`config.mk`:
```
export PLATFORM = asap7
export DESIGN_NAME = lcd_bus_responder
export DESIGN_NICKNAME = d
export VERILOG_FILES = /design/src/rtl/lcd_pkg.sv /design/src/rtl/lcd_ddram.sv /design/src/rtl/lcd_bus_responder.sv
export SDC_FILE = /design/constraint.sdc
export NUM_CORES = 1
export LEC_CHECK = 0
export BUFFER_PORTS_ARGS = -buffer_cell BUFx2_ASAP7_75t_R
export CELL_PAD_IN_SITES_DETAIL_PLACEMENT = 0
export CELL_PAD_IN_SITES_GLOBAL_PLACEMENT = 1
export CORE_ASPECT_RATIO = 1.25
export CORE_MARGIN = 2.5
export CORE_UTILIZATION = 40
export CORNER = BC
export CTS_CLUSTER_DIAMETER = 15
export CTS_CLUSTER_SIZE = 30
export DETAILED_ROUTE_END_ITERATION = 16
export PLACE_DENSITY = 0.72
export SYNTH_ARGS = -nofsm -noshare
export SYNTH_HDL_FRONTEND = slang
export SYNTH_SLANG_ARGS = --single-unit
```
`constraint.sdc`:
```
# times in ps, capacitances in fF
create_clock -name clk -period 260 [get_ports clk]
set_clock_uncertainty 5 [all_clocks]
set_input_delay 52 -clock clk [delete_from_list [all_inputs] [get_ports clk]]
set_output_delay 52 -clock clk [all_outputs]
set_load 10 [all_outputs]
```
`src/rtl/lcd_pkg.sv`:
```
// Shared definitions for the HD44780-style LCD bus responder.
// Contents: bus/DDRAM widths, command opcode prefixes, AC boundaries, the
// fill character, FSM/command enums, the latched bus transaction payload,
// and helpers for command decode and address-counter stepping.
package lcd_pkg;

  localparam int unsigned DATA_W      = 8;
  localparam int unsigned AC_W        = 7;
  localparam int unsigned DDRAM_AW    = 5;
  localparam int unsigned DDRAM_DEPTH = 32;

  // Command opcode prefixes: the highest set bit selects the command
  localparam logic [DATA_W-1:0] OP_SET_DDRAM = 8'h80;
  localparam logic [DATA_W-1:0] OP_SET_CGRAM = 8'h40;
  localparam logic [DATA_W-1:0] OP_FUNC_SET  = 8'h20;
  localparam logic [DATA_W-1:0] OP_SHIFT     = 8'h10;
  localparam logic [DATA_W-1:0] OP_DISP_CTRL = 8'h08;
  localparam logic [DATA_W-1:0] OP_ENTRY     = 8'h04;
  localparam logic [DATA_W-1:0] OP_HOME      = 8'h02;
  localparam logic [DATA_W-1:0] OP_CLEAR     = 8'h01;

  // Address counter boundaries for a two-line display
  localparam logic [AC_W-1:0] LINE2_BASE = 7'h40;
  localparam logic [AC_W-1:0] LINE1_END  = 7'h27;
  localparam logic [AC_W-1:0] LINE2_END  = 7'h67;

  // Character written into every cell by the clear sweep
  localparam logic [DATA_W-1:0] FILL_CHAR = 8'h20;

  typedef enum logic {
    ST_IDLE  = 1'b0,
    ST_SWEEP = 1'b1
  } state_t;

  typedef enum logic [3:0] {
    CMD_NONE,
    CMD_SET_DDRAM,
    CMD_SET_CGRAM,
    CMD_FUNC_SET,
    CMD_SHIFT,
    CMD_DISP_CTRL,
    CMD_ENTRY,
    CMD_HOME,
    CMD_CLEAR
  } cmd_t;

  // One bus transaction as latched while EN is high
  typedef struct packed {
    logic              rs;
    logic              rw;
    logic [DATA_W-1:0] data;
  } bus_xact_t;

  // Decode an rs=0 write byte by its highest set bit
  function automatic cmd_t decode_cmd(input logic [DATA_W-1:0] d);
    cmd_t c;
    if ((d & OP_SET_DDRAM) != '0)      c = CMD_SET_DDRAM;
    else if ((d & OP_SET_CGRAM) != '0) c = CMD_SET_CGRAM;
    else if ((d & OP_FUNC_SET) != '0)  c = CMD_FUNC_SET;
    else if ((d & OP_SHIFT) != '0)     c = CMD_SHIFT;
    else if ((d & OP_DISP_CTRL) != '0) c = CMD_DISP_CTRL;
    else if ((d & OP_ENTRY) != '0)     c = CMD_ENTRY;
    else if ((d & OP_HOME) != '0)      c = CMD_HOME;
    else if ((d & OP_CLEAR) != '0)     c = CMD_CLEAR;
    else                               c = CMD_NONE;
    return c;
  endfunction

  // Step the address counter, skipping the unused gap between the lines
  function automatic logic [AC_W-1:0] ac_step(input logic [AC_W-1:0] ac,
                                              input logic            inc);
    logic [AC_W-1:0] nxt;
    if (inc) begin
      if (ac == LINE1_END)      nxt = LINE2_BASE;
      else if (ac == LINE2_END) nxt = '0;
      else                      nxt = ac + AC_W'(1);
    end else begin
      if (ac == LINE2_BASE)     nxt = LINE1_END;
      else if (ac == '0)        nxt = LINE2_END;
      else                      nxt = ac - AC_W'(1);
    end
    return nxt;
  endfunction

endpackage

```
`src/rtl/lcd_ddram.sv`:
```
// 32x8 character RAM holding the visible 2x16 screen image.
// Ports:
//   clk, rst_n        clock, synchronous active-low reset (read register only)
//   i_we/i_waddr/i_wdata  single write port
//   i_raddr/o_rdata   synchronous read port, one-cycle latency, resets to 0
module lcd_ddram
  import lcd_pkg::*;
(
  input  logic                clk,
  input  logic                rst_n,
  input  logic                i_we,
  input  logic [DDRAM_AW-1:0] i_waddr,
  input  logic [DATA_W-1:0]   i_wdata,
  input  logic [DDRAM_AW-1:0] i_raddr,
  output logic [DATA_W-1:0]   o_rdata
);

  logic [DATA_W-1:0] r_mem [DDRAM_DEPTH];
  logic [DATA_W-1:0] r_rdata;

  // Storage array; contents are initialised by the clear sweep, not by reset
  always_ff @(posedge clk) begin
    if (i_we) begin
      r_mem[i_waddr] <= i_wdata;
    end
  end

  // Registered read; returns the pre-write value on a same-address collision
  always_ff @(posedge clk) begin
    if (!rst_n) begin
      r_rdata <= '0;
    end else begin
      r_rdata <= r_mem[i_raddr];
    end
  end

  assign o_rdata = r_rdata;

endmodule

```
`src/rtl/lcd_bus_responder.sv`:
```
// Device end of an HD44780-style 8-bit LCD bus: decodes command/data
// writes, keeps a 2x16 DDRAM image, and answers busy-flag/address reads.
// Optional feature macro: LCD_RESP_BUSY_EN adds the post-write busy counter;
// without it busy is asserted only during the clear sweep.
// Ports:
//   clk, rst_n          clock, synchronous active-low reset
//   lcd_en/rs/rw        bus strobes from the controller
//   lcd_data_in         controller-driven bus value
//   lcd_data_out        registered read return ({busy, AC} or 0x00)
//   lcd_data_oe         drive enable for the inout tie-off (follows lcd_rw)
//   rd_addr/rd_data     debug screen read, one-cycle latency
//   display_on          D bit of the last display-control command
//   init_seen           sticky flag set by the first function set
//   protocol_err        one-cycle pulse when a write is dropped
module lcd_bus_responder
  import lcd_pkg::*;
#(
  parameter int unsigned BUSY_CYCLES       = 4,
  parameter int unsigned CLEAR_BUSY_CYCLES = 64
) (
  input  logic                clk,
  input  logic                rst_n,
  input  logic                lcd_en,
  input  logic                lcd_rs,
  input  logic                lcd_rw,
  input  logic [DATA_W-1:0]   lcd_data_in,
  output logic [DATA_W-1:0]   lcd_data_out,
  output logic                lcd_data_oe,
  input  logic [DDRAM_AW-1:0] rd_addr,
  output logic [DATA_W-1:0]   rd_data,
  output logic                display_on,
  output logic                init_seen,
  output logic                protocol_err
);

  bus_xact_t           r_xact;
  logic                r_en_q;
  logic                r_exec;
  state_t              r_state;
  logic [DDRAM_AW-1:0] r_sweep_idx;
  logic [AC_W-1:0]     r_ac;
  logic                r_id;
  logic                r_display_on;
  logic                r_init_seen;
  logic                r_protocol_err;
  logic [DATA_W-1:0]   r_data_out;

  logic                w_fall;
  logic                w_sweep;
  logic                w_busy;
  cmd_t                w_cmd;
  logic                w_is_write;
  logic                w_is_func_set;
  logic                w_drop;
  logic                w_accept_wr;
  logic                w_ac_visible;
  logic                w_host_we;
  logic [DDRAM_AW-1:0] w_host_addr;
  logic                w_mem_we;
  logic [DDRAM_AW-1:0] w_mem_addr;
  logic [DATA_W-1:0]   w_mem_wdata;

  // Transaction decode: the execute cycle follows the EN falling-edge cycle
  assign w_fall        = r_en_q & ~lcd_en;
  assign w_sweep       = (r_state == ST_SWEEP);
  assign w_cmd         = decode_cmd(r_xact.data);
  assign w_is_write    = r_exec & ~r_xact.rw;
  assign w_is_func_set = ~r_xact.rs & (w_cmd == CMD_FUNC_SET);
  // Function set bypasses the busy check: the init sequence never polls busy
  assign w_drop        = w_is_write & w_busy & ~w_is_func_set;
  assign w_accept_wr   = w_is_write & ~w_drop;

  // Only AC 0x00-0x0F and 0x40-0x4F map onto visible cells
  assign w_ac_visible  = ((r_ac & 7'h30) == '0);
  assign w_host_addr   = {r_ac[6], r_ac[3:0]};
  // rst_n gate discards a transaction that was mid-execute when reset hit
  assign w_host_we     = rst_n & w_accept_wr & r_xact.rs & w_ac_visible;

  // Sweep owns the write port; host writes are blocked while it runs
  assign w_mem_we    = w_sweep | w_host_we;
  assign w_mem_addr  = w_sweep ? r_sweep_idx : w_host_addr;
  assign w_mem_wdata = w_sweep ? FILL_CHAR : r_xact.data;

`ifdef LCD_RESP_BUSY_EN
  localparam int unsigned BUSY_MAX = (CLEAR_BUSY_CYCLES > BUSY_CYCLES) ?
                                     CLEAR_BUSY_CYCLES : BUSY_CYCLES;
  localparam int unsigned CNT_W    = $clog2(BUSY_MAX + 1);

  logic [CNT_W-1:0] r_busy_cnt;
  logic             w_loads_busy;
  logic             w_long_busy;

  // Every decoded command and every data write occupies the device
  assign w_loads_busy = r_xact.rs | (w_cmd != CMD_NONE);
  assign w_long_busy  = ~r_xact.rs & ((w_cmd == CMD_HOME) | (w_cmd == CMD_CLEAR));
  assign w_busy       = (r_busy_cnt != '0) | w_sweep;

  // Busy counter: loads in the execute cycle, then counts down to zero
  always_ff @(posedge clk) begin
    if (!rst_n) begin
      r_busy_cnt <= '0;
    end else if (w_accept_wr && w_loads_busy) begin
      r_busy_cnt <= w_long_busy ? CNT_W'(CLEAR_BUSY_CYCLES) : CNT_W'(BUSY_CYCLES);
    end else if (r_busy_cnt != '0) begin
      r_busy_cnt <= r_busy_cnt - CNT_W'(1);
    end
  end
`else
  logic w_unused_cfg;

  assign w_busy       = w_sweep;
  assign w_unused_cfg = ^{BUSY_CYCLES, CLEAR_BUSY_CYCLES};
`endif

  // Bus capture, command execution and clear-sweep FSM
  always_ff @(posedge clk) begin
    if (!rst_n) begin
      r_en_q         <= 1'b0;
      r_exec         <= 1'b0;
      r_xact         <= '0;
      r_state        <= ST_SWEEP;
      r_sweep_idx    <= '0;
      r_ac           <= '0;
      r_id           <= 1'b1;
      r_display_on   <= 1'b0;
      r_init_seen    <= 1'b0;
      r_protocol_err <= 1'b0;
      r_data_out     <= 8'h80;
    end else begin
      r_en_q         <= lcd_en;
      r_exec         <= w_fall;
      r_protocol_err <= w_drop;
      r_data_out     <= lcd_rs ? 8'h00 : {w_busy, r_ac};

      if (lcd_en) begin
        r_xact <= '{rs: lcd_rs, rw: lcd_rw, data: lcd_data_in};
      end

      if (r_state == ST_SWEEP) begin
        r_sweep_idx <= r_sweep_idx + DDRAM_AW'(1);
        if (r_sweep_idx == DDRAM_AW'(DDRAM_DEPTH - 1)) begin
          r_state <= ST_IDLE;
        end
      end

      if (w_accept_wr) begin
        if (r_xact.rs) begin
          r_ac <= ac_step(r_ac, r_id);
        end else begin
          case (w_cmd)
            CMD_SET_DDRAM: r_ac         <= r_xact.data[AC_W-1:0];
            CMD_FUNC_SET:  r_init_seen  <= 1'b1;
            CMD_DISP_CTRL: r_display_on <= r_xact.data[2];
            CMD_ENTRY:     r_id         <= r_xact.data[1];
            CMD_HOME:      r_ac         <= '0;
            CMD_CLEAR: begin
              r_ac        <= '0;
              r_id        <= 1'b1;
              r_state     <= ST_SWEEP;
              r_sweep_idx <= '0;
            end
            default: ;
          endcase
        end
      end
    end
  end

  lcd_ddram u_ddram (
    .clk     (clk),
    .rst_n   (rst_n),
    .i_we    (w_mem_we),
    .i_waddr (w_mem_addr),
    .i_wdata (w_mem_wdata),
    .i_raddr (rd_addr),
    .o_rdata (rd_data)
  );

  assign lcd_data_out = r_data_out;
  assign lcd_data_oe  = lcd_rw;
  assign display_on   = r_display_on;
  assign init_seen    = r_init_seen;
  assign protocol_err = r_protocol_err;

endmodule

```
==> results of run 1 <==
-- per-layer routing --
metal  GRT usage, %  part of all wire [%]  vias up
M5             1.09                   1.7        0
M7                0                     0        -
M6                0                     0        0
M2             15.7                    40     7850
M4             1.37                   6.6       48
M1                -                     -     5584
M3             15.0                    51      568
-- cell usage after synthesis, drive strengths merged, types with 5 or more instances --
master | number | area (sq um)
OR3 | 25 | 2.19
AND4 | 7 | 0.714
INV | 176 | 7.77
OA211 | 140 | 16.3
AND2 | 63 | 7.03
AO33 | 13 | 1.90
DFFHQN | 301 | 87.8
OA21 | 45 | 4.59
OR4 | 26 | 2.65
AND3 | 98 | 8.57
BUF | 125 | 11.7
OAI21 | 5 | 0.583
NOR2 | 163 | 14.4
NAND2 | 200 | 17.6
AOI21 | 8 | 0.933
AO21 | 252 | 22.5
XNOR2 | 6 | 0.962
-- state kept, by name, indices dropped and copies added, names as in the netlist --
signal / flops
init_seen: 1
r_state: 1
r_xact: 10
u_ddram.o_rdata: 8
r_id: 1
lcd_data_out: 8
protocol_err: 1
r_sweep_idx: 5
r_ac: 7
u_ddram.r_mem: 256
r_exec: 1
r_en_q: 1
display_on: 1
-- worst paths after layout --
path,slack [ps],from,depth (start not counted),to
min reg2reg,33,u_ddram.r_mem[5][5],1,u_ddram.r_mem[5][5]
max,20,r_state,7,u_ddram.r_mem[29][2]
max reg2reg,20,r_state,7,u_ddram.r_mem[29][2]
min,9,lcd_en,3,r_en_q
-- worst min-delay path: stages --
cell and delay, ps:
BUFx2_ASAP7_75t_R 11, BUFx2_ASAP7_75t_R 15, AND2x2_ASAP7_75t_R 15
-- timing repair --
item                       in CTS  in global routing
hold buffers                   10                  0
hold endpoints to repair       10                  0
setup endpoints to repair       0                  0
-- metrics by stage --
stage                     hold WS (ps)  std cells
final                             9.44       1859
after global placement            32.4       1832
after detailed placement          33.0       1832
after global routing              6.93       1859
after CTS                         5.99       1859
after floorplan                   31.6       1674
-- area by class of cell --
class	instances	area share, %
well taps	188	2.50
inverters	176	3.54
clock inverters	1	0.253
repair buffers	105	4.27
flip-flops and latches	301	40.0
multi-input cells	1072	47.4
clock buffers	16	2.03
-- cell families (layout without fill, tap and decap cells) --
group,after synthesis,in the layout,synth area share [%]
buffers and inverters,301,298,9.24
DFF,301,301,41.6
xor gates and xnor gates,9,9,0.684
and+or+nand+nor,591,591,25.7
AOI/OAI and AO/OA,472,472,22.8
-- where the power goes --
group	internal, mW	switching, mW
sequential	1.87	0.0645
clock	0.493	0.599
combinational	0.216	0.222
total	2.57	0.885
==> out/metrics.cfg, run 1 <==
[run_status]
status=finished, final reports clean

[drt]
drt_first_pass_iters=4
m3_wirelength_um=2370
routed_via_density=7.56
finalWirelength_um=4610
vias=14100
drt-m2-wl_um=1860
m4_length_um=303
route.detailed.drc=0
number_of_violations_reported_at_the_end_of_detailed_routing_iteration_0=347
drt-wirelength-per-cell_um=2.48
drt.antenna.violating_nets=0

[final_layout]
layout-area-overhead-vs-synth_pct=3.84
fillerInstances=2549
area_of_the_multi_input_gates_sq_um=104
share_of_post_route_cells_with_drive_strength_above_1_pct=26.0
final_net_count=1688
antenna_cell_count=0
final_util_pct=42.2
most_frequent_cells_in_the_layout=301 x DFFHQNx1_ASAP7_75t_R, 222 x AO21x1_ASAP7_75t_R, 199 x NAND2x1_ASAP7_75t_R, 172 x INVx1_ASAP7_75t_R, 160 x NOR2x1_ASAP7_75t_R
fin_area_sq_um=219
mostFrequentLayoutCell=DFFHQNx1_ASAP7_75t_R
seqCellArea_sq_um=87.8

[timing]
timing.final.ws_setup_ps=19.9
timing.setup.tns_ps=0
min_period_ps=240
tightest_slew_ps=108
final-setup-viol-count=0
timing.final.max_slew_violations=0
timing.max_slew.rel_slack_pct=66.1
min_period_over_period_pct=92.4
setup_repair_after_global_routing_missed_its_margin=no
max_freq_ghz=4.16
hold_viol=0

[power]
worst_vdd_ir_mv=6.43
power_per_cell_area_nw_per_um2=15800
report.power.total_mw=3.46
leakagePower_nw=150

[synthesis]
synth_fp_nets=1692
yosys_warnings=1
async_flop_share_pct=0
synth.avg_cell_area_sq_um=0.126
yosys_register_bits=301
synthesis.area_sq_um=211
synthDistinctLibCells=38
synth-seq-area-share_pct=41.6
ys_dominant_reg_cell=DFFHQNx1_ASAP7_75t_R
syn_inst=1674

[setup_path]
worstPathBufferInverterCount=3
timing.critical_path.slowest_stage_cell=DFFHQNx1_ASAP7_75t_R
worst-endpoint-required_ps=310
worst_setup_path_start_kind=flip-flop
worstPathArrival_ps=291
worstPathMaxFanout=19
worstSetupEndpointType=flip-flop
ws_path_type=reg -> reg
critical_path.cell_chain=INVx2, BUFx3, OA21x2, NOR2x2, AND2x2, INVx1, AO21x2
timing.critical_path.max_delay_family=buffers and inverters
critical-path-max-stage-delay_ps=56

[clock_tree]
worst_setup_hold_path_clk_slew_ps=18
cts.sink_count=301
clk-insertion-delay-late_ps=66
cts-htree-levels=1
clock_tree.root_cell=BUFx8_ASAP7_75t_R
postCtsSetupBuffers=0
clock_tree_from_tritoncts=built
post_cts.resized_instances=0
cts-root-to-sink-buffers=3
cts_inserted_buffers=14

[floorplanning]
start_util_pct=40.7
die-area_sq_um=784
std_cell_rows=94
die_width_um=25.6
die_y_um=30.7
placeableCoreArea_sq_um=519
number_of_ports_placed_on_the_die_boundary=38

[place]
dpl-instance-area_sq_um=214
dp_worst_slack_ps=6.22
place_hpwl_um=3160
count_of_buffers_from_port_buffering=37
finalWeightedCongestion=0.570

[global_route]
globalRouteTotalUtil_pct=6.89
grt_start_max_net_pins=43
grt-ovfl-total=0
grt_pass1_wl_um=6990
grt_pass1_vias=12600

[job]
max_cap_viol_count=0

[hold_path]
worstHoldPathType=in -> reg

Power figures use the tool's default switching activity.
==> run 2, diff against run 1 <==
- ABC_AREA: unset -> 1
- PLACE_DENSITY: 0.72 -> 0.71
==> run 2 against run 1 <==
Effect of this change:
- sequential share of layout area down 10 points
- via count up 24%
- combinational power up 110%
- clock-buffer cell count unchanged
- die area up 28%
- critical endpoint is now u_ddram.r_mem[25][5]
- clock power up 6%
- area after synthesis up 35%
- critical path depth up 1
- non-clock buffer count up 72
==> out/metrics.cfg, run 2 <==
[run_status]
status=finished, final reports clean

[setup_path]
ws_path_type=reg -> reg
worstPathMaxFanout=32
worstSetupStartpoint=r_state
worstPathArrival_ps=295
worst-endpoint-required_ps=308
r2r_start=r_state
worstSetupEndpointType=flip-flop
regToRegSetupSlack_ps=14
worst_setup_path_start_kind=flip-flop

[drt]
drt-wirelength-per-cell_um=2.60
routed_via_density=7.35
number_of_violations_reported_at_the_end_of_detailed_routing_iteration_0=172
drt.antenna.violating_nets=0
drt_first_pass_iters=4
route.detailed.drc=0
vias=17400
finalWirelength_um=6150

[synthesis]
synth_fp_nets=2165
synth_commonest_cells=326 x AOI21x1_ASAP7_75t_R, 314 x INVx1_ASAP7_75t_R, 301 x DFFHQNx1_ASAP7_75t_R
synth_top_area_share_pct=30.8
async_flop_share_pct=0
ys_dominant_reg_cell=DFFHQNx1_ASAP7_75t_R
syn_inst=2147
synthTopCellsByArea=DFFHQNx1_ASAP7_75t_R 31%, NOR3x1_ASAP7_75t_R 15%, AOI21x1_ASAP7_75t_R 13%, NOR2x1_ASAP7_75t_R 8.7%, AOI211x1_ASAP7_75t_R 7.0%
synthMostInstantiatedCell=AOI21x1_ASAP7_75t_R
synth-seq-area-share_pct=30.8
yosys_warnings=1
synth.avg_cell_area_sq_um=0.133
synthesis.area_sq_um=285
synthDistinctLibCells=34
yosys_register_bits=301
post-synth-top-area-cell=DFFHQNx1_ASAP7_75t_R

[floorplanning]
start_util_pct=40.7
die-area_sq_um=1010
placeableCoreArea_sq_um=701
std_cell_rows=109
die_width_um=28.9
die_y_um=34.8
number_of_ports_placed_on_the_die_boundary=38

[global_route]
grt_pass1_vias=16400
globalRouteTotalUtil_pct=7.31
grt_pass1_wl_um=9440
grt_start_max_net_pins=39
grt-ovfl-total=0

[place]
count_of_buffers_from_port_buffering=37
place_hpwl_um=4130
finalWeightedCongestion=0.554

[final_layout]
largest_register=u_ddram.r_mem
antenna_cell_count=0
largestRegisters=u_ddram.r_mem x256, r_xact x10
share_of_post_route_cells_with_drive_strength_above_1_pct=17.1
layout-area-overhead-vs-synth_pct=3.14
final_net_count=2166
most_frequent_cells_in_the_layout=326 x AOI21x1_ASAP7_75t_R, 312 x INVx1_ASAP7_75t_R, 301 x DFFHQNx1_ASAP7_75t_R, 282 x NOR2x1_ASAP7_75t_R, 259 x NOR3x1_ASAP7_75t_R
largest_reg_flops=256
fillerInstances=3359
mostFrequentLayoutCell=AOI21x1_ASAP7_75t_R

[clock_tree]
clock_tree.root_cell=BUFx8_ASAP7_75t_R
worst_setup_hold_path_clk_slew_ps=18
cts-htree-levels=1
clock_tree_from_tritoncts=built
cts.sink_count=301
cts-root-to-sink-buffers=3
clk-insertion-delay-late_ps=68
cts_inserted_buffers=14
postCtsSetupBuffers=0

[timing]
timing.setup.tns_ps=0
timing.final.max_slew_violations=0
final-setup-viol-count=0
min_period_over_period_pct=94.8
tightest_slew_ps=105
max_freq_ghz=4.06
hold_viol=0
setup_repair_after_global_routing_missed_its_margin=no
min_period_ps=246
timing.max_slew.rel_slack_pct=67.3

[power]
leakagePower_nw=169
power_per_cell_area_nw_per_um2=14300
worst_vdd_ir_mv=6.06
report.power.total_mw=4.21

[job]
max_cap_viol_count=0

[hold_path]
worstHoldPathType=in -> reg
hold_start=lcd_data_in[7]

run 2: cell count changes after synthesis, sizes merged, moves of 91 or more:
cell    delta
AO21     -225
AOI21    +318
AOI211   +113
INV      +153
NAND2    -158
NOR2     +125
NOR3     +260
OA211    -140
OAI21     +91
run 2: worst paths after layout:
path / cells past startpoint / end
hold / removal: 3 / r_xact[7]
setup reg to reg: 8 / u_ddram.r_mem[25][5]
setup / recovery: 8 / u_ddram.r_mem[25][5]
hold reg to reg: 1 / display_on
run 2: worst max-delay path, stage by stage (launching register included):
cell	delay, ps
DFFHQNx1_ASAP7_75t_R	42
BUFx3_ASAP7_75t_R	24
NOR2x1_ASAP7_75t_R	12
AO21x2_ASAP7_75t_R	28
BUFx3_ASAP7_75t_R	20
NAND2x2_ASAP7_75t_R	13
BUFx6f_ASAP7_75t_R	25
NOR3x1_ASAP7_75t_R	28
NOR2x1_ASAP7_75t_R	10
run 2: power breakdown:
group	leakage (nW)	internal (mW)	switching, mW
logic	115	0.343	0.590
clock network	5.12	0.538	0.627
registers	48.7	2.01	0.0955
total	169	2.89	1.31
run 2: routing by layer:
metal	vias to the layer above	global-route usage [%]	wire length (um)
M5	0	0.864	75
M4	40	1.11	365
M7	-	0	0
M6	0	0	0
M1	6916	-	-
M2	9892	16.6	2450
M3	565	16.3	3260
run 2: layout make-up:
| cell class | count | area, sq um | area share (%) |
|---|---|---|---|
| multi-input cells | 1325 | 161 | 54.6 |
| flip-flops and latches | 301 | 87.8 | 29.9 |
| repair buffers | 177 | 18.9 | 6.44 |
| inverters | 329 | 14.8 | 5.03 |
| well taps | 218 | 6.36 | 2.16 |
| clock buffers | 16 | 4.81 | 1.64 |
| clock inverters | 2 | 0.729 | 0.248 |
run 2: per-stage QoR:
step                      hold WS, ps  setup WS (ps)  util, %  cells  area (sq um)
final                            4.93           13.5     41.9   2368           294
after global routing            0.569           2.75     41.9   2368           294
after floorplan                  30.1           36.3        -   2147           285
after detailed placement         31.3           13.1     41.0   2339           287
after global placement           31.1           14.7     41.0   2339           287
after CTS                       0.899           15.5     41.9   2368           294
run 2: cell families after synthesis:
family	after synthesis	share of synthesized area [%]
buf+inv	521	12.9
simple gates	741	30.2
flops	301	30.8
xor+xnor	4	0.225
compound gates	580	25.9
run 2: timing repair:
item / 4_1_cts / 5_1_grt
endpoints found under the hold margin: 11 / 0
endpoints found under the setup margin: 0 / 13
gates resized for setup: 0 / 3
hold buffers: 11 / 0
==> run 3, diff against run 2 <==
- CTS_BUF_LIST: unset -> BUFx4_ASAP7_75t_R
- MAX_ROUTING_LAYER: unset -> M5
- clock period: 260 -> 250 ps (I/O delays scaled with it)
==> run 3 against run 2 <==
Effect of this change:
- power shrank 6.1%
- clock-buffer cell count unchanged
- sequential power increased by 4%
- first-iteration DRC count is 7.6% lower
- non-clock buffer count grew 31
- utilization is 0.081 points higher
- final cell count up 1.3%
- worst setup slack worse by 12 ps
- clock power fell by 35%
- hold slack improved by 6.3 ps
- die area unchanged
==> out/metrics.cfg, run 3 (synthesized netlist as in run 2, its figures left out) <==
[setup_path]
worstPathMaxFanout=19
timing.critical_path.slowest_stage_cell=DFFHQNx1_ASAP7_75t_R
worst-endpoint-required_ps=311
worstPathBufferInverterCount=3
worstPathArrival_ps=309
critical-path-max-stage-delay_ps=44
regToRegSetupSlack_ps=2
worst_setup_path_start_kind=flip-flop
timing.critical_path.max_delay_family=simple AND/OR/NAND/NOR gates
worstSetupEndpointType=flip-flop
ws_path_type=reg -> reg
critical_path.cell_chain=BUFx6f, NAND2x1, OA21x2, INVx2, AND2x4, NAND2x2, BUFx3, NOR3x1, NOR2x1

[global_route]
globalRouteTotalUtil_pct=9.48
grt-ovfl-total=0
grt_start_max_net_pins=87
grt_use_m4_pct=1.13
groute.layer.m2.usage_pct=16.3
grt_use_m3_pct=16.6
grt_most_used_layer=M3
grt_pass1_wl_um=9430
grt_pass1_vias=16800

[power]
report.power.total_mw=3.95
clock_power_share_pct=19.2
power_per_cell_area_nw_per_um2=13400
share_comb_of_total_power_pct=25.2
switching_share_pct=33.0
power.sequential.fraction_pct=55.5
p_int_mw=2.64
leakagePower_nw=171
net_switching_component_of_the_power_mw=1.31
worst_vdd_ir_mv=5.70

[final_layout]
largest_register=u_ddram.r_mem
layout-area-overhead-vs-synth_pct=3.34
mostFrequentLayoutCell=AOI21x1_ASAP7_75t_R
most_frequent_cells_in_the_layout=326 x AOI21x1_ASAP7_75t_R, 312 x INVx1_ASAP7_75t_R, 301 x DFFHQNx1_ASAP7_75t_R, 282 x NOR2x1_ASAP7_75t_R, 260 x NOR3x1_ASAP7_75t_R
final_net_count=2197
final_util_pct=42.0
antenna_cell_count=0
largestRegisters=u_ddram.r_mem x256, r_xact x10
share_of_post_route_cells_with_drive_strength_above_1_pct=18.2
largest_reg_flops=256

[timing]
timing.setup.tns_ps=0
hold_viol=0
timing.final.max_slew_violations=0
timing.hold.ws_ps=11.2
timing.max_slew.rel_slack_pct=54.2
final-setup-viol-count=0
setup_repair_after_global_routing_missed_its_margin=no
max_freq_ghz=4.03
min_period_over_period_pct=99.3
min_period_ps=248
tightest_slew_ps=146

[floorplanning]
die_y_um=34.8
die-area_sq_um=1010
number_of_ports_placed_on_the_die_boundary=38
placeableCoreArea_sq_um=701
start_util_pct=40.7
std_cell_rows=109
die_width_um=28.9

[drt]
vias=17500
drt-wirelength-per-cell_um=2.56
drt_first_pass_iters=3
number_of_violations_reported_at_the_end_of_detailed_routing_iteration_0=159
drt.antenna.violating_nets=0
routed_via_density=7.29
route.detailed.drc=0
finalWirelength_um=6140

[place]
count_of_buffers_from_port_buffering=37
place_hpwl_um=4130
finalWeightedCongestion=0.599

[clock_tree]
cts-htree-levels=1
clock_tree.root_cell=BUFx4_ASAP7_75t_R
cts_inserted_buffers=14
clock_tree_from_tritoncts=built
cts-root-to-sink-buffers=3
cts.sink_count=301
clk-insertion-delay-late_ps=78
worst_setup_hold_path_clk_slew_ps=40
postCtsSetupBuffers=0

[job]
max_cap_viol_count=0

[run_status]
status=finished, final reports clean

[hold_path]
worstHoldPathType=in -> reg

-- run 3: worst paths after layout --
path | startpoint | endpoint | cells after the start
min reg2reg | display_on | display_on | 1
min | rst_n | display_on | 5
max | r_state | u_ddram.r_mem[17][0] | 9
max reg2reg | r_state | u_ddram.r_mem[17][0] | 9
-- run 3: timing repair --
item	in CTS	in global routing
gates resized for setup	0	2
endpoints found under the setup margin	0	26
hold buffers	34	1
hold endpoints to repair	34	5
-- run 3: power groups by stage --
stage,clock network [mW],registers [mW],logic (mW)
4_1_cts,0.772,2.19,1.00
3_5_place_dp,0,2.26,0.987
5_1_grt,0.813,2.21,1.05
6_report,0.759,2.19,0.996
3_3_place_gp,0,2.26,0.980
2_1_floorplan,0,2.25,0.918
-- run 3: layer usage --
layer  routed length, um  vias to the layer above
M3                  3320                      552
M7                     0                        -
M1                     -                     6978
M5                    50                        0
M2                  2390                     9911
M4                   384                       31
M6                     0                        0
-- run 3: per-stage QoR --
stage	area [sq um]	std cells	setup slack, ps
floorplan	285	2147	28.3
global placement	290	2346	10.9
detailed placement	290	2346	6.22
CTS	294	2397	11.2
global route	294	2398	0.112
finish	294	2398	1.82
-- run 3: worst min-delay path, stage by stage --
cell and delay [ps]:
BUFx2_ASAP7_75t_R 10, BUFx2_ASAP7_75t_R 13, BUFx3_ASAP7_75t_R 21, OAI21x1_ASAP7_75t_R 8
AOI21x1_ASAP7_75t_R 6
-- run 3: area by class of cell --
type	count	area, sq um
Clock buffer	16	1.63
Clock inverter	1	0.554
Fill cell	3369	406
Inverter	329	14.8
Multi-Input combinational cell	1325	160
Sequential cell	301	87.8
Tap cell	218	6.36
Timing Repair Buffer	208	23.0
